File: src/rtl/iic_burst_master.sv
// rtl/iic_burst_master.sv - I2C master for single-register writes and repeated-start burst reads
// Open-drain style outputs: oe=1 pulls the line low. Each bit is four QTR-cycle phases.
module iic_burst_master #(
  parameter int CLK_MAIN       = 50_000_000,
  parameter int SCL_FREQ       = 400_000,
  parameter int MAX_BURST      = 16,
  parameter int TIMEOUT_CYCLES = 10_000,
  parameter int LW             = $clog2(MAX_BURST + 1)
) (
  input  logic          i_clk,
  input  logic          i_rst,
  input  logic          i_start,
  input  logic          i_rw,
  input  logic [6:0]    i_dev_addr,
  input  logic [7:0]    i_reg_addr,
  input  logic [7:0]    i_wdata,
  input  logic [LW-1:0] i_len,
  input  logic          i_scl,
  input  logic          i_sda,
  output logic          o_scl_oe,
  output logic          o_sda_oe,
  output logic [7:0]    o_rdata,
  output logic          o_rdata_valid,
  output logic          o_rdata_last,
  output logic          o_busy,
  output logic          o_done,
  output logic          o_nack,
  output logic          o_timeout
);

  localparam int QTR = CLK_MAIN / (4 * SCL_FREQ);
  localparam int QW  = (QTR > 1) ? $clog2(QTR) : 1;
  localparam int SW  = $clog2(TIMEOUT_CYCLES + 1);

  // Each data state is immediately followed by its ACK state (state + 1).
  localparam logic [3:0] S_IDLE   = 4'd0;
  localparam logic [3:0] S_START  = 4'd1;
  localparam logic [3:0] S_ADDR_W = 4'd2;
  localparam logic [3:0] S_ACK_A  = 4'd3;
  localparam logic [3:0] S_REG    = 4'd4;
  localparam logic [3:0] S_ACK_R  = 4'd5;
  localparam logic [3:0] S_WDATA  = 4'd6;
  localparam logic [3:0] S_ACK_D  = 4'd7;
  localparam logic [3:0] S_RSTART = 4'd8;
  localparam logic [3:0] S_ADDR_R = 4'd9;
  localparam logic [3:0] S_ACK_A2 = 4'd10;
  localparam logic [3:0] S_READ   = 4'd11;
  localparam logic [3:0] S_MACK   = 4'd12;
  localparam logic [3:0] S_STOP   = 4'd13;

  logic [3:0]    r_state;
  logic [QW-1:0] r_qcnt;
  logic [1:0]    r_phase;
  logic [2:0]    r_bit;
  logic [7:0]    r_tx;
  logic [7:0]    r_rx;
  logic [LW-1:0] r_left;
  logic          r_rw;
  logic [6:0]    r_dev;
  logic [7:0]    r_reg;
  logic [7:0]    r_wdata;
  logic [SW-1:0] r_stall;
  logic          r_busy;
  logic          r_done;
  logic          r_nack;
  logic          r_timeout;
  logic [7:0]    r_rdata;
  logic          r_rdata_valid;
  logic          r_rdata_last;

  logic w_req_ok;
  logic w_held;
  logic w_scl_oe;
  logic w_sda_oe;

  assign w_req_ok = !i_rw || ((i_len != '0) && (int'(i_len) <= MAX_BURST));
  // A slave stretching SCL keeps the released phase from advancing.
  assign w_held   = (r_state != S_IDLE) && (r_phase == 2'd2) && !i_scl;

  always_ff @(posedge i_clk) begin
    if (i_rst) begin
      r_state       <= S_IDLE;
      r_qcnt        <= '0;
      r_phase       <= 2'd0;
      r_bit         <= 3'd0;
      r_tx          <= 8'h00;
      r_rx          <= 8'h00;
      r_left        <= '0;
      r_rw          <= 1'b0;
      r_dev         <= 7'h00;
      r_reg         <= 8'h00;
      r_wdata       <= 8'h00;
      r_stall       <= '0;
      r_busy        <= 1'b0;
      r_done        <= 1'b0;
      r_nack        <= 1'b0;
      r_timeout     <= 1'b0;
      r_rdata       <= 8'h00;
      r_rdata_valid <= 1'b0;
      r_rdata_last  <= 1'b0;
    end else begin
      r_done        <= 1'b0;
      r_rdata_valid <= 1'b0;
      r_rdata_last  <= 1'b0;
      if (r_state == S_IDLE) begin
        if (i_start && w_req_ok) begin
          r_state   <= S_START;
          r_qcnt    <= '0;
          r_phase   <= 2'd0;
          r_bit     <= 3'd0;
          r_stall   <= '0;
          r_rw      <= i_rw;
          r_dev     <= i_dev_addr;
          r_reg     <= i_reg_addr;
          r_wdata   <= i_wdata;
          r_left    <= i_len;
          r_busy    <= 1'b1;
          r_nack    <= 1'b0;
          r_timeout <= 1'b0;
        end
      end else if (w_held) begin
        if (r_stall == SW'(TIMEOUT_CYCLES - 1)) begin
          r_state   <= S_IDLE;
          r_busy    <= 1'b0;
          r_done    <= 1'b1;
          r_timeout <= 1'b1;
          r_stall   <= '0;
        end else begin
          r_stall <= r_stall + SW'(1);
        end
      end else begin
        r_stall <= '0;
        if (r_qcnt == QW'(QTR - 1)) begin
          r_qcnt  <= '0;
          r_phase <= r_phase + 2'd1;
          if (r_phase == 2'd3) begin
            case (r_state)
              S_START: begin
                r_state <= S_ADDR_W;
                r_tx    <= {r_dev, 1'b0};
                r_bit   <= 3'd0;
              end
              S_ADDR_W, S_REG, S_WDATA, S_ADDR_R: begin
                r_tx  <= {r_tx[6:0], 1'b0};
                r_bit <= r_bit + 3'd1;
                if (r_bit == 3'd7) r_state <= r_state + 4'd1;
              end
              S_ACK_A: begin
                if (i_sda) begin
                  r_nack  <= 1'b1;
                  r_state <= S_STOP;
                end else begin
                  r_state <= S_REG;
                  r_tx    <= r_reg;
                end
              end
              S_ACK_R: begin
                if (i_sda) begin
                  r_nack  <= 1'b1;
                  r_state <= S_STOP;
                end else if (r_rw) begin
                  r_state <= S_RSTART;
                end else begin
                  r_state <= S_WDATA;
                  r_tx    <= r_wdata;
                end
              end
              S_ACK_D: begin
                if (i_sda) r_nack <= 1'b1;
                r_state <= S_STOP;
              end
              S_RSTART: begin
                r_state <= S_ADDR_R;
                r_tx    <= {r_dev, 1'b1};
              end
              S_ACK_A2: begin
                if (i_sda) begin
                  r_nack  <= 1'b1;
                  r_state <= S_STOP;
                end else begin
                  r_state <= S_READ;
                end
              end
              S_READ: begin
                r_rx  <= {r_rx[6:0], i_sda};
                r_bit <= r_bit + 3'd1;
                if (r_bit == 3'd7) begin
                  r_rdata       <= {r_rx[6:0], i_sda};
                  r_rdata_valid <= 1'b1;
                  r_rdata_last  <= (r_left == LW'(1));
                  r_state       <= S_MACK;
                end
              end
              S_MACK: begin
                r_left  <= r_left - LW'(1);
                r_state <= (r_left == LW'(1)) ? S_STOP : S_READ;
              end
              S_STOP: begin
                r_state <= S_IDLE;
                r_busy  <= 1'b0;
                r_done  <= 1'b1;
              end
              default: begin
                r_state <= S_IDLE;
                r_busy  <= 1'b0;
              end
            endcase
          end
        end else begin
          r_qcnt <= r_qcnt + QW'(1);
        end
      end
    end
  end

  // Line drive is decoded from registered state so a slave sees SCL release in phase 2 at once.
  always_comb begin
    w_scl_oe = 1'b0;
    w_sda_oe = 1'b0;
    case (r_state)
      S_START: w_sda_oe = (r_phase == 2'd3);
      S_ADDR_W, S_REG, S_WDATA, S_ADDR_R: begin
        w_scl_oe = ~r_phase[1];
        w_sda_oe = ~r_tx[7];
      end
      S_ACK_A, S_ACK_R, S_ACK_D, S_ACK_A2, S_READ: w_scl_oe = ~r_phase[1];
      S_MACK: begin
        w_scl_oe = ~r_phase[1];
        w_sda_oe = (r_left != LW'(1));
      end
      S_RSTART: begin
        w_scl_oe = ~r_phase[1];
        w_sda_oe = (r_phase == 2'd3);
      end
      S_STOP: begin
        w_scl_oe = ~r_phase[1];
        w_sda_oe = (r_phase != 2'd3);
      end
      default: begin
        w_scl_oe = 1'b0;
        w_sda_oe = 1'b0;
      end
    endcase
  end

  assign o_scl_oe      = w_scl_oe;
  assign o_sda_oe      = w_sda_oe;
  assign o_rdata       = r_rdata;
  assign o_rdata_valid = r_rdata_valid;
  assign o_rdata_last  = r_rdata_last;
  assign o_busy        = r_busy;
  assign o_done        = r_done;
  assign o_nack        = r_nack;
  assign o_timeout     = r_timeout;

endmodule

File: config.mk
export PLATFORM = asap7
export DESIGN_NAME = iic_burst_master
export DESIGN_NICKNAME = d
export VERILOG_FILES = /design/src/rtl/iic_burst_master.sv
export SDC_FILE = /design/constraint.sdc
export NUM_CORES = 1
export LEC_CHECK = 0
export BUFFER_PORTS_ARGS = -buffer_cell BUFx2_ASAP7_75t_R
export CORE_MARGIN = 1.5
export CORE_UTILIZATION = 50
export CORNER = TC
export CTS_BUF_LIST = BUFx8_ASAP7_75t_R
export CTS_CLUSTER_SIZE = 14
export DETAILED_ROUTE_END_ITERATION = 16
export MAX_ROUTING_LAYER = M5
export PLACE_DENSITY = 0.71
export SLEW_MARGIN = 20
export SYNTH_ARGS = -nofsm -noshare
export SYNTH_HDL_FRONTEND = slang
export SYNTH_SLANG_ARGS = --single-unit
File: constraint.sdc
# times in ps, capacitances in fF
create_clock -name i_clk -period 700 [get_ports i_clk]
set_input_delay 35 -clock i_clk [delete_from_list [all_inputs] [get_ports i_clk]]
set_output_delay 35 -clock i_clk [all_outputs]
set_load 2 [all_outputs]
File: asap7_excerpts/config.mk
# From asap7/config.mk (excerpt)
# A value set with ?= is a default, which the design's own settings replace.
export DONT_USE_CELLS          = *x1p*_ASAP7* *xp*_ASAP7*
export DONT_USE_CELLS          += SDF* ICG*
export IO_PLACER_H             ?= M4
export IO_PLACER_V             ?= M5
export MIN_ROUTING_LAYER       ?= M2
export MIN_CLK_ROUTING_LAYER   ?= M4
export MAX_ROUTING_LAYER       ?= M7
File: asap7_excerpts/tech.lef
# From asap7/lef/asap7_tech_1x_201209.lef (excerpt)
LAYER M1
  TYPE ROUTING ;
  DIRECTION VERTICAL ;
  PITCH 0.036 ;
  WIDTH 0.018 ;
END M1
LAYER M2
  TYPE ROUTING ;
  DIRECTION HORIZONTAL ;
  WIDTH 0.018 ;
  PITCH 0.045 0.036 ;
END M2
LAYER M3
  TYPE ROUTING ;
  DIRECTION VERTICAL ;
  PITCH 0.036 ;
  WIDTH 0.018 ;
END M3
LAYER M4
  TYPE ROUTING ;
  DIRECTION HORIZONTAL ;
  PITCH 0.048 ;
  WIDTH 0.024 ;
END M4
LAYER M5
  TYPE ROUTING ;
  DIRECTION VERTICAL ;
  PITCH 0.048 ;
  WIDTH 0.024 ;
END M5
LAYER M6
  TYPE ROUTING ;
  DIRECTION HORIZONTAL ;
  PITCH 0.064 ;
  WIDTH 0.032 ;
END M6
LAYER M7
  TYPE ROUTING ;
  DIRECTION VERTICAL ;
  PITCH 0.064 ;
  WIDTH 0.032 ;
  TYPE ROUTING ;
  DIRECTION VERTICAL ;
END M7
# From asap7/lef/asap7sc7p5t_28_R_1x_220121a.lef (excerpt)
SITE asap7sc7p5t
  CLASS CORE ;
  SIZE 0.054 BY 0.270 ;
END asap7sc7p5t
File: asap7_excerpts/setRC.tcl
# From asap7/setRC.tcl (excerpt)
# Resistance in kohm and capacitance in fF, per um of wire. Final timing uses extracted values instead.
set_layer_rc -layer M2 -resistance 4.62311E-02 -capacitance 1.84542E-01
set_layer_rc -layer M3 -resistance 3.63251E-02 -capacitance 1.53955E-01
set_layer_rc -layer M4 -resistance 2.03083E-02 -capacitance 1.89434E-01
set_layer_rc -layer M5 -resistance 1.93005E-02 -capacitance 1.71593E-01
set_layer_rc -layer M6 -resistance 1.18619E-02 -capacitance 1.76146E-01
set_layer_rc -layer M7 -resistance 1.25311E-02 -capacitance 1.47030E-01
set_wire_rc -signal -resistance 3.23151E-02 -capacitance 1.73323E-01
set_wire_rc -clock -resistance 5.13971E-02 -capacitance 1.44549E-01
File: asap7_excerpts/cells.lib
/* Excerpt of the cell library that the flow read, with its values unchanged. Cells: for some kinds
   of gate, the type with the most total area after synthesis (run 1). Some cells of the worst setup
   path after synthesis (run 1) are included. Some of that path's arcs have their delay table, with
   only the index points near the path's slews and loads. Of an arc's conditions, only those that
   set its delay on the path are kept. All files have the units and conditions of the first.
   Everything else is left out. */
/* asap7/lib/NLDM/asap7sc7p5t_INVBUF_RVT_TT_nldm_220122.lib.gz */
library (asap7sc7p5t_INVBUF_RVT_TT_nldm_211120) {
  delay_model : table_lookup;
  capacitive_load_unit (1,ff);
  leakage_power_unit : "1pW";
  time_unit : "1ps";
  voltage_unit : "1V";
  input_threshold_pct_fall : 50;
  input_threshold_pct_rise : 50;
  nom_temperature : 25;
  nom_voltage : 0.7;
  output_threshold_pct_fall : 50;
  output_threshold_pct_rise : 50;
  slew_lower_threshold_pct_fall : 10;
  slew_lower_threshold_pct_rise : 10;
  slew_upper_threshold_pct_fall : 90;
  slew_upper_threshold_pct_rise : 90;
  operating_conditions (PVT_0P7V_25C) {
    process : 1;
    temperature : 25;
    voltage : 0.7;
  }
  lu_table_template (delay_template_7x7_x1) {
    variable_1 : input_net_transition;
    variable_2 : total_output_net_capacitance;
  }
  cell (BUFx3_ASAP7_75t_R) {
    area : 0.08748;
    pin (Y) {
      direction : output;
      function : "A";
      timing () {
        related_pin : "A";
        timing_sense : positive_unate;
        timing_type : combinational;
        cell_fall (delay_template_7x7_x1) {
          index_1 ("5, 10");
          index_2 ("5.76, 11.52");
          values ( \
            "22.6254, 29.2754", \
            "24.3236, 30.9962" \
          );
        }
      }
    }
    pin (A) {
      direction : input;
      capacitance : 0.62959;
    }
  }
}
/* asap7/lib/NLDM/asap7sc7p5t_OA_RVT_TT_nldm_211120.lib.gz */
library (asap7sc7p5t_OA_RVT_TT_nldm_211120) {
  lu_table_template (delay_template_7x7_x1) {
    variable_1 : input_net_transition;
    variable_2 : total_output_net_capacitance;
  }
  cell (OA211x2_ASAP7_75t_R) {
    area : 0.11664;
    leakage_power () {
      value : 158.446;
    }
    pin (Y) {
      direction : output;
      function : "(A1 * B * C) + (A2 * B * C)";
      timing () {
        related_pin : "B";
        timing_sense : positive_unate;
        timing_type : combinational;
        when : "(A1 * A2 * C)";
        cell_fall (delay_template_7x7_x1) {
          index_1 ("10, 20, 40");
          index_2 ("1.44, 2.88, 5.76");
          values ( \
            "36.8354, 40.8781, 47.2683", \
            "40.1358, 44.159, 50.5925", \
            "47.7278, 51.6978, 58.1822" \
          );
        }
      }
    }
    pin (A1) {
      direction : input;
      capacitance : 0.488092;
    }
    pin (A2) {
      direction : input;
      capacitance : 0.516908;
    }
    pin (B) {
      direction : input;
      capacitance : 0.393812;
    }
    pin (C) {
      direction : input;
      capacitance : 0.404454;
    }
  }
}
/* asap7/lib/NLDM/asap7sc7p5t_SEQ_RVT_TT_nldm_220123.lib */
library (asap7sc7p5t_SEQ_RVT_TT_nldm_220123) {
  cell (DFFHQNx1_ASAP7_75t_R) {
    area : 0.2916;
    leakage_power () {
      value : 229.737;
    }
    pin (QN) {
      direction : output;
      function : "IQN";
    }
    pin (CLK) {
      direction : input;
      capacitance : 0.474736;
    }
    pin (D) {
      direction : input;
      capacitance : 0.558822;
    }
    ff (IQN,IQNN) {
      clocked_on : "CLK";
      next_state : "!D";
    }
  }
}
/* asap7/lib/NLDM/asap7sc7p5t_SIMPLE_RVT_TT_nldm_211120.lib.gz */
library (asap7sc7p5t_SIMPLE_RVT_TT_nldm_211120) {
  lu_table_template (delay_template_7x7_x1) {
    variable_1 : input_net_transition;
    variable_2 : total_output_net_capacitance;
  }
  cell (NAND2x1_ASAP7_75t_R) {
    area : 0.08748;
    leakage_power () {
      value : 91.2355;
    }
    pin (Y) {
      direction : output;
      function : "(!A) + (!B)";
      timing () {
        related_pin : "B";
        timing_sense : negative_unate;
        timing_type : combinational;
        cell_fall (delay_template_7x7_x1) {
          index_1 ("20, 40, 80");
          index_2 ("2.88, 5.76");
          values ( \
            "17.7457, 25.9856", \
            "23.1671, 32.7547", \
            "30.0204, 43.0511" \
          );
        }
      }
    }
    pin (A) {
      direction : input;
      capacitance : 0.990183;
    }
    pin (B) {
      direction : input;
      capacitance : 0.990331;
    }
  }
  cell (OR4x1_ASAP7_75t_R) {
    area : 0.10206;
    pin (Y) {
      direction : output;
      function : "(A) + (B) + (C) + (D)";
      timing () {
        related_pin : "B";
        timing_sense : positive_unate;
        timing_type : combinational;
        cell_fall (delay_template_7x7_x1) {
          index_1 ("10, 20");
          index_2 ("0.72, 1.44, 2.88");
          values ( \
            "35.3552, 39.434, 46.0291", \
            "37.5363, 41.6042, 48.1986" \
          );
        }
      }
    }
    pin (A) {
      direction : input;
      capacitance : 0.596175;
    }
    pin (B) {
      direction : input;
      capacitance : 0.551855;
    }
    pin (C) {
      direction : input;
      capacitance : 0.547777;
    }
    pin (D) {
      direction : input;
      capacitance : 0.567232;
    }
  }
}
# The excerpt's cells in the synthesized netlist (run 1)
# lib_cell n area_um2
set synth_cell_usage {}
lappend synth_cell_usage {DFFHQNx1 86 25.078}
lappend synth_cell_usage {OA211x2 59 6.882}
lappend synth_cell_usage {NAND2x1 48 4.199}
lappend synth_cell_usage {OR4x1 13 1.327}
lappend synth_cell_usage {BUFx3 1 0.087}
lappend synth_cell_usage {{other types (31)} 285 27.017}
lappend synth_cell_usage {total 492 64.589}

# Cell delays on the worst setup path before layout (run 1)
# Ideal clock, no wire load.
dict set report synth_path_start {
  path_type {register to register}
  launch_clock_arrival_ps 0.0
}
# lib_cell pins edges in_slew_ps fanout output_load_fF arc_delay_ps out_arrival_ps
set synth_arcs {}
lappend synth_arcs {DFFHQNx1 CLK->QN rise->rise 0.0 5 3.65 61.5 61.5}
lappend synth_arcs {NAND2x1 B->Y rise->fall 43.5 6 3.73 26.7 88.2}
lappend synth_arcs {OR2x2 A->Y fall->fall 33.1 1 0.63 28.4 116.6}
lappend synth_arcs {BUFx3 A->Y fall->fall 9.0 9 6.29 24.6 141.2}
lappend synth_arcs {OR4x1 B->Y fall->fall 18.6 1 1.20 40.0 181.1}
lappend synth_arcs {BUFx6f A->Y fall->fall 17.5 10 7.77 23.9 205.0}
lappend synth_arcs {OA21x2 B->Y fall->fall 13.6 5 2.78 22.8 227.8}
lappend synth_arcs {OR4x1 B->Y fall->fall 16.3 1 0.39 34.9 262.7}
lappend synth_arcs {OA211x2 B->Y fall->fall 11.9 1 0.56 35.0 297.7}
dict set report synth_path_end {
  arrival_time_ps 297.7
  t_required_ps 693.2
  path_slack_ps 395.6
}

==> impl_metrics.csv, run 1 <==
group,metric,value,unit
setup_path,cp.arrival,501,ps
final_layout,fill_cells,634,
synthesis,synthSimpleGateAreaFrac,0.262,
final_layout,final_common_cell,"DFFHQNx1",
final_layout,drive_above_1_share,0.342,
synthesis,syn_area,64.6,sq um
global_route,grt_start_max_net_pins,50,
detailed_routing,routed_wl,1.19,mm
sta,clock_skew,3.23,ps
final_layout,largest-register,"r_stall",
place,gp_congestion,0.588,
clocking,cts_inserted_buffers,9,
sta,final.setup.tns,0,ps
clocking,worstSkewPairLatency,55,ps
synthesis,synth-seq-cells,86,
final_layout,diodes,0,
final_layout,area_delta_synth_final,9.23,%
die,initial_core_util,0.515,
clocking,post-cts-setup-buffers,0,
synthesis,synthCells,492,
sta,rsz0062_at_grt,"no",
setup_path,cp_max_fo,49,
sta,max_freq,2.21,GHz
hold_path,hp-class,"input port to flip-flop",
global_route,grt-busiest-layer,"M2",
clocking,clk_pin_slew_worst_paths,19,ps
pwr,max-vdd-ir-drop,1.97,mV
synthesis,ys_warn_count,1,
synthesis,synth_compound_area_frac,0.265,
global_route,overflow,0,
die,io_pins,50,
die,chipWidth,14.4,microns
synthesis,synth.avg_cell_area,0.131,sq um
run_status,status,"completed",
final_layout,final_net_count,556,
die,rows,41,
clocking,hold_buffers,0,
sta,slew_violations,0,
sta,finalHoldViolations,0,
detailed_routing,num_vias,4594,
global_route,grt_pass1_wl,1.91,mm
die,core_region_area,126,sq um
flow_run,cap_violations,0,
synthesis,synth-adder-area-share,0.00203,
die,die-area,206,sq um
place,port_buffers,49,
setup_path,critPathRequiredTime,749,ps
global_route,track_usage,0.0908,
global_route,first_global_vias,4238,
detailed_routing,dr.pass1.iters,4,
sta,setup_viol,0,
setup_path,cp-end-kind,"flip-flop",
global_route,use_m4,0.0207,
sta,fin_crit,452,ps
synthesis,yosysTopAreaCellShare,0.388,
synthesis,synth_top_area_cell,"DFFHQNx1",
pwr,p_leak,62.3,nW
detailed_routing,routedWlPerCell,1.96,microns
synthesis,synth_xor_area_frac,0.0124,
sta,fin_hold_ws,9.92,ps
sta,timing.slew.headroom,0.283,
detailed_routing,drcViolationCount,0,
clocking,cts-root-buf,"BUFx8",
die,fp.dieH,14.4,microns
detailed_routing,vias_per_cell,7.54,
sta,worst_slew_pin_slew,229,ps
setup_path,worstSetupStartpointType,"flip-flop",
place,hpwlAfterDp,858,microns
synthesis,synth.area.top_cells,"DFFHQNx1 39%, OA211x2 11%, NAND2x1 6.5%",
clocking,cts_tree,"built",
clocking,cts.path.max_buffers,2,
synthesis,synth_comb_area_leader,"compound AO/OA/AOI/OAI gates",
global_route,use_m2,0.163,
sta,min_period_over_period,0.646,
detailed_routing,drtIter0Drc,92,
final_layout,final_cell_mix,"86 x DFFHQNx1, 59 x OA211x2, 49 x BUFx2, 48 x NAND2x1, 46 x INVx1",
synthesis,synth_cell_types,36,
clocking,cts_num_sinks,86,
clocking,ctsHtreeMaxLevel,3,
synthesis,syn_nets,526,
global_route,grt_util_m3,0.128,
pwr,power_density,6540,nW/um^2
detailed_routing,drtAntennaViolNets,0,
clocking,ctsResizeCount,0,
synthesis,yosysSeqAreaShare,0.388,
setup_path,crit_type,"flip-flop to flip-flop",
final_layout,largest_register_ffs,14,
worst paths after layout:
path,startpoint,endpoint,slack (ps),depth (start not counted)
worst min register to register,r_tx[7],r_tx[7],59,1
worst max register to register,r_state[1],o_nack,248,5
worst min-delay path,i_wdata[5],r_wdata[5],10,2
worst max-delay path,r_state[1],o_nack,248,5
layout make-up:
type | count | area, sq um | area share
Sequential cell | 86 | 25.1 | 0.355
Tap cell | 82 | 2.39 | 0.0339
Inverter | 45 | 1.97 | 0.0279
Timing Repair Buffer | 51 | 3.75 | 0.0531
Clock inverter | 7 | 0.816 | 0.0116
Multi-Input combinational cell | 329 | 35.0 | 0.496
Clock buffer | 9 | 1.57 | 0.0223
synth_stat cells (all sizes together):
library cell and instances:
AND2 16, AND3 22, AND4 13, AND5 1, AO21 26, AO22 1, AO222 1, AO31 1
AO32 6, AO33 1, AOI21 7, AOI211 10, AOI221 1, BUF 32, DFFHQN 86, INV 45
MAJ 1, NAND2 50, NAND3 3, NOR2 12, NOR3 2, OA21 7, OA211 59, OA222 7
OA31 1, OAI21 13, OAI22 1, OR2 12, OR3 31, OR4 13, OR5 6, XOR2 5
metal layers:
layer | vias up | wire length (microns)
M7 | - | 0
M6 | 0 | 0
M5 | 0 | 47
M4 | 39 | 80
M3 | 207 | 543
M2 | 2498 | 520
M1 | 1850 | -
cells by family after synthesis:
| group | after synthesis |
|---|---|
| DFF | 86 |
| and+or+nand+nor | 181 |
| xor gates and xnor gates | 5 |
| adders and majority gates | 1 |
| AOI/OAI and AO/OA | 142 |
| buffers and inverters | 77 |
through the flow:
stage	util	std cells	total power (W)	area, sq um	worst slack, ps
2_1_floorplan	-	492	0.000347	64.6	396
3_3_place_gp	0.543	593	0.000360	68.2	281
3_5_place_dp	0.543	593	0.000361	68.2	268
4_1_cts	0.562	609	0.000462	70.6	269
5_1_grt	0.562	609	0.000476	70.6	237
6_report	0.562	609	0.000462	70.6	248
worst max-delay path: stages (launching register included):
cell and delay [ps]:
DFFHQNx1 101, NAND2x1 43, OR2x2 57, OR4x1 75, BUFx3 64, OA211x2 74
power by group:
group	switching (W)	leakage (nW)	internal, W	total (W)
clock network	0.0000557	2.84	0.0000487	0.000104
logic	0.0000934	40.5	0.0000719	0.000165
registers	0.0000186	19.0	0.000173	0.000192
total	0.000168	62.3	0.000294	0.000462
No activity file was read; power rests on OpenSTA's default activity.
==> run 2, diff against run 1 <==
==> constraint.sdc (replaced) <==
# times in ps, capacitances in fF
create_clock -name i_clk -period 460 [get_ports i_clk]
set_input_delay 23 -clock i_clk [delete_from_list [all_inputs] [get_ports i_clk]]
set_output_delay 23 -clock i_clk [all_outputs]
set_load 2 [all_outputs]
==> run 2 against run 1 <==
Against the previous run: clock skew about the same; final area increased by 2.6%; setup slack got worse by 190 ps; worst hold slack got worse by 7.6 ps; sequential power increased by 48%; power increased by 53%; via count increased by 3.1%; utilization increased by 1.4 points; critical path depth increased by 2; largest cell class unchanged.
==> impl_metrics.csv, run 2 (synthesized netlist as in run 1, its figures left out) <==
group,metric,value,unit
global_route,track_usage,0.0948,
setup_path,rrSetupSlack,59,ps
place,port_buffers,49,
global_route,grt_pass1_wl,2.01,mm
global_route,first_global_vias,4373,
setup_path,timing.critical_path.mode_cell,"OR3x1",
die,rows,41,
sta,max_freq,2.50,GHz
final_layout,final_cell_mix,"86 x DFFHQNx1, 72 x BUFx2, 59 x OA211x2, 48 x INVx1, 48 x NAND2x1",
clocking,cts_inserted_buffers,9,
clocking,cts_num_sinks,86,
final_layout,final_common_cell,"DFFHQNx1",
sta,clock_skew,3.25,ps
detailed_routing,m3WireLength,584,microns
setup_path,cp.arrival,448,ps
setup_path,path_buf_inv,2,
setup_path,crit_type,"flip-flop to flip-flop",
setup_path,critPathRequiredTime,507,ps
pwr,finalPower,0.000706,W
final_layout,drive_above_1_share,0.370,
clocking,cts_tree,"built",
sta,timing.slew.headroom,0.268,
clocking,hold_buffers,23,
final_layout,largest_register_ffs,14,
final_layout,final_net_count,583,
sta,setup_viol,0,
die,core_region_area,126,sq um
detailed_routing,routedWlPerCell,1.95,microns
detailed_routing,wl_m2,504,microns
setup_path,timing.rr.end,"o_rdata[7]",
setup_path,crit_start,"r_state[2]",
setup_path,worstSetupStartpointType,"flip-flop",
setup_path,r2r-start,"r_state[2]",
die,io_pins,50,
detailed_routing,drtIter0Drc,127,
final_layout,diodes,0,
hold_path,hp-class,"input port to flip-flop",
setup_path,cp_slowest_cell,"OR3x1",
detailed_routing,drtAntennaViolNets,0,
die,chipWidth,14.4,microns
clocking,ctsHtreeMaxLevel,3,
sta,worst_slew_pin_slew,234,ps
global_route,overflow,0,
detailed_routing,routed_wl,1.24,mm
clocking,cts.path.max_buffers,2,
sta,final.setup.tns,0,ps
sta,fin_crit,401,ps
pwr,power_density,9760,nW/um^2
pwr,max-vdd-ir-drop,3.06,mV
setup_path,path_delay_family,"simple AND/OR/NAND/NOR gates",
die,fp.dieH,14.4,microns
setup_path,cp-end-kind,"flip-flop",
clocking,ctsResizeCount,0,
run_status,status,"completed",
clocking,worstSkewPairLatency,54,ps
place,gp_congestion,0.665,
setup_path,cp_max_fo,21,
sta,min_period_over_period,0.871,
clocking,clk_pin_slew_worst_paths,17,ps
setup_path,critical_path.max_stage_delay,84,ps
clocking,post-cts-setup-buffers,0,
hold_path,hold_path_end,"r_left[0]",
sta,rsz0062_at_grt,"no",
detailed_routing,vias_per_cell,7.45,
pwr,p_leak,64.7,nW
hold_path,hp-start,"i_len[0]",
hold_path,hold_depth,3,
setup_path,crit_chain,"BUFx3, INVx1, OR3x1, OR3x1, NOR2x1, NAND2x1, OA211x2",
sta,slew_violations,0,
final_layout,area_delta_synth_final,12.0,%
detailed_routing,dr.pass1.iters,4,
detailed_routing,drcViolationCount,0,
detailed_routing,num_vias,4736,
clocking,cts-root-buf,"BUFx8",
die,die-area,206,sq um
detailed_routing,dr_wl_m4,102,microns
final_layout,largest-register,"r_stall",
flow_run,cap_violations,0,
place,hpwlAfterDp,879,microns
global_route,grt_start_max_net_pins,47,
sta,finalHoldViolations,0,
setup_path,reg2reg_depth,7,
die,initial_core_util,0.515,
-- run 2: where the power goes --
part           internal (W)  leakage [nW]  switching, W
clock             0.0000777          2.72     0.0000762
combinational      0.000114          42.9      0.000155
sequential         0.000264          19.0     0.0000196
total              0.000456          64.7      0.000250
-- run 2: final cells by class --
| cell class | count | area, sq um |
|---|---|---|
| inverter | 45 | 1.97 |
| tap | 82 | 2.39 |
| timing repair buffer | 78 | 5.83 |
| clock buffer | 10 | 1.75 |
| clock inverter | 6 | 0.365 |
| sequential | 86 | 25.1 |
| fill | 652 | 53.2 |
| multi-input combinational | 329 | 35.0 |
-- run 2: worst register-to-register path, stage delays in order (launching register included) --
cell	delay, ps
DFFHQNx1	71
BUFx3	40
INVx1	38
OR3x1	40
OR3x1	84
NOR2x1	68
NAND2x1	15
OA211x2	38
-- run 2: how the worst max path moves through the flow --
| stage | to | slack (ps) | cells after the start |
|---|---|---|---|
| floorplan | r_bit[0] | 156 | 8 |
| global placement | o_rdata[7] | 68 | 6 |
| detailed placement | o_rdata[4] | 62 | 6 |
| CTS | o_rdata[7] | 61 | 7 |
| global route | o_rdata[7] | 40 | 7 |
| finish | o_rdata[7] | 59 | 7 |
-- run 2: stage by stage --
stage	setup WS [ps]	instance area [sq um]	std cells	utilization	hold WS, ps
floorplan	156	64.6	492	-	36.9
global placement	67.7	68.6	597	0.546	57.6
detailed placement	61.7	68.6	597	0.546	58.0
CTS	61.0	72.4	636	0.576	0.0971
global route	40.3	72.4	636	0.576	3.01
finish	59.4	72.4	636	0.576	2.34
-- run 2: metal layers --
layer / vias to the layer above / share of wire / GRT usage
M2: 2539 / 0.41 / 0.171
M5: 0 / 0.037 / 0.0289
M7: - / 0 / -
M3: 253 / 0.47 / 0.138
M4: 40 / 0.082 / 0.0180
M1: 1904 / - / -
M6: 0 / 0 / -
==> run 3, diff against run 2 <==
--- a/config.mk
+++ b/config.mk
@@ -7,13 +7,13 @@
 export LEC_CHECK = 0
 export BUFFER_PORTS_ARGS = -buffer_cell BUFx2_ASAP7_75t_R
 export CORE_MARGIN = 1.5
-export CORE_UTILIZATION = 50
+export CORE_UTILIZATION = 23
 export CORNER = TC
 export CTS_BUF_LIST = BUFx8_ASAP7_75t_R
 export CTS_CLUSTER_SIZE = 14
 export DETAILED_ROUTE_END_ITERATION = 16
 export MAX_ROUTING_LAYER = M5
-export PLACE_DENSITY = 0.71
+export PLACE_DENSITY = 0.51
 export SLEW_MARGIN = 20
 export SYNTH_ARGS = -nofsm -noshare
 export SYNTH_HDL_FRONTEND = slang
==> run 3 against run 2 <==
Against the previous run: power about the same; final cell count increased by 7.1%; worst hold slack improved by 7.3 ps; global-route usage decreased by 3.8 points; routed wire length increased by 13%; clock skew increased by 0.78 ps; setup slack improved by 45 ps; die area increased by 89%.
==> impl_metrics.csv, run 3 (synthesized netlist as in run 1, its figures left out) <==
group,metric,value,unit
die,core_region_area,276,sq um
sta,worst_slew_pin_slew,143,ps
global_route,first_global_vias,4408,
hold_path,hp-class,"input port to flip-flop",
sta,min_period_over_period,0.773,
die,io_pins,50,
pwr,p_leak,65.4,nW
sta,max_freq,2.81,GHz
clocking,cts_num_sinks,86,
die,initial_core_util,0.234,
place,hpwlAfterDp,1.04,mm
die,die-area,390,sq um
sta,timing.slew.headroom,0.552,
die,fp.dieH,19.8,microns
sta,fin_crit,356,ps
sta,rsz0062_at_grt,"no",
final_layout,drive_above_1_share,0.381,
detailed_routing,drtIter0Drc,131,
detailed_routing,vias_per_cell,6.91,
sta,fin_ws,104,ps
clocking,cts-root-buf,"BUFx8",
sta,final.setup.tns,0,ps
detailed_routing,drcViolationCount,0,
run_status,status,"completed",
sta,finalHoldViolations,0,
final_layout,final_cell_mix,"86 x DFFHQNx1, 73 x BUFx2, 59 x OA211x2, 48 x NAND2x1, 45 x INVx1",
detailed_routing,routedWlPerCell,2.05,microns
detailed_routing,num_vias,4705,
sta,clock_skew,4.04,ps
clocking,post-cts-setup-buffers,0,
place,post-place-ws,108,ps
sta,setup_viol,0,
detailed_routing,dr.pass1.iters,4,
die,rows,61,
final_layout,final_net_count,589,
clocking,cts_inserted_buffers,9,
sta,slew_violations,0,
detailed_routing,routed_wl,1.40,mm
pwr,max-vdd-ir-drop,2.01,mV
final_layout,fin_util,0.268,
setup_path,cp-end-kind,"flip-flop",
place,port_buffers,49,
clocking,worstSkewPairLatency,56,ps
final_layout,area_delta_synth_final,14.5,%
setup_path,cp.arrival,405,ps
detailed_routing,drtAntennaViolNets,0,
pwr,power_density,9560,nW/um^2
clocking,clk_pin_slew_worst_paths,17,ps
setup_path,crit_type,"flip-flop to flip-flop",
setup_path,cp_max_fo,18,
global_route,grt_pass1_wl,2.20,mm
global_route,overflow,0,
global_route,track_usage,0.0570,
flow_run,cap_violations,0,
setup_path,critPathRequiredTime,510,ps
clocking,ctsResizeCount,0,
setup_path,worstSetupStartpointType,"flip-flop",
clocking,cts.path.max_buffers,2,
final_layout,fill_cells,1199,
final_layout,largest-register,"r_stall",
pwr,finalPower,0.000707,W
clocking,hold_buffers,22,
final_layout,final_common_cell,"DFFHQNx1",
place,gp_congestion,0.600,
clocking,ctsHtreeMaxLevel,3,
final_layout,diodes,0,
global_route,grt_start_max_net_pins,46,
final_layout,largest_register_ffs,14,
die,chipWidth,19.8,microns
clocking,cts_tree,"built",
-- run 3: routing by layer --
| metal | wire length (microns) | part of all wire | up-vias | track usage |
|---|---|---|---|---|
| M4 | 92 | 0.066 | 32 | 0.0144 |
| M7 | 0 | 0 | - | - |
| M3 | 671 | 0.48 | 230 | 0.0861 |
| M2 | 592 | 0.42 | 2528 | 0.100 |
| M1 | - | - | 1915 | - |
| M6 | 0 | 0 | 0 | - |
| M5 | 39 | 0.028 | 0 | 0.0123 |
-- run 3: worst max-delay path, stage by stage (launching register included) --
cell      delay, ps
DFFHQNx1         91
NAND2x2          21
OR2x2            49
OR4x1            52
BUFx3            33
OA21x2           29
OR4x1            36
OA211x2          35
-- run 3: path summary, 6_finish.rpt --
path | startpoint | to | slack (ps) | cells past startpoint
setup / recovery | r_state[3] | r_bit[0] | 104 | 7
hold / removal | i_rw | r_rw | 10 | 2
setup reg to reg | r_state[3] | r_bit[0] | 104 | 7
hold reg to reg | r_tx[7] | r_tx[7] | 59 | 1
-- run 3: stage by stage --
stage	hold WS, ps	instances	instance area (sq um)
3_5_place_dp	57.9	642	70.2
3_3_place_gp	58.1	642	70.2
4_1_cts	0.0902	679	73.8
6_report	9.59	681	74.0
2_1_floorplan	36.9	492	64.6
5_1_grt	6.68	681	74.0
-- run 3: area by class of cell --
class | instances | area, sq um | area share
Multi-Input combinational cell | 329 | 35.0 | 0.473
Clock inverter | 6 | 0.467 | 0.00631
Inverter | 45 | 1.97 | 0.0266
Tap cell | 122 | 3.56 | 0.0481
Sequential cell | 86 | 25.1 | 0.339
Timing Repair Buffer | 84 | 6.34 | 0.0857
Clock buffer | 9 | 1.57 | 0.0213
-- run 3: power by group --
part           internal, W  switching [W]  total [W]  leakage [nW]
combinational     0.000116       0.000155   0.000270          43.7
clock            0.0000720      0.0000808   0.000153          2.66
sequential        0.000264      0.0000202   0.000284          19.0
total             0.000451       0.000256   0.000707          65.4
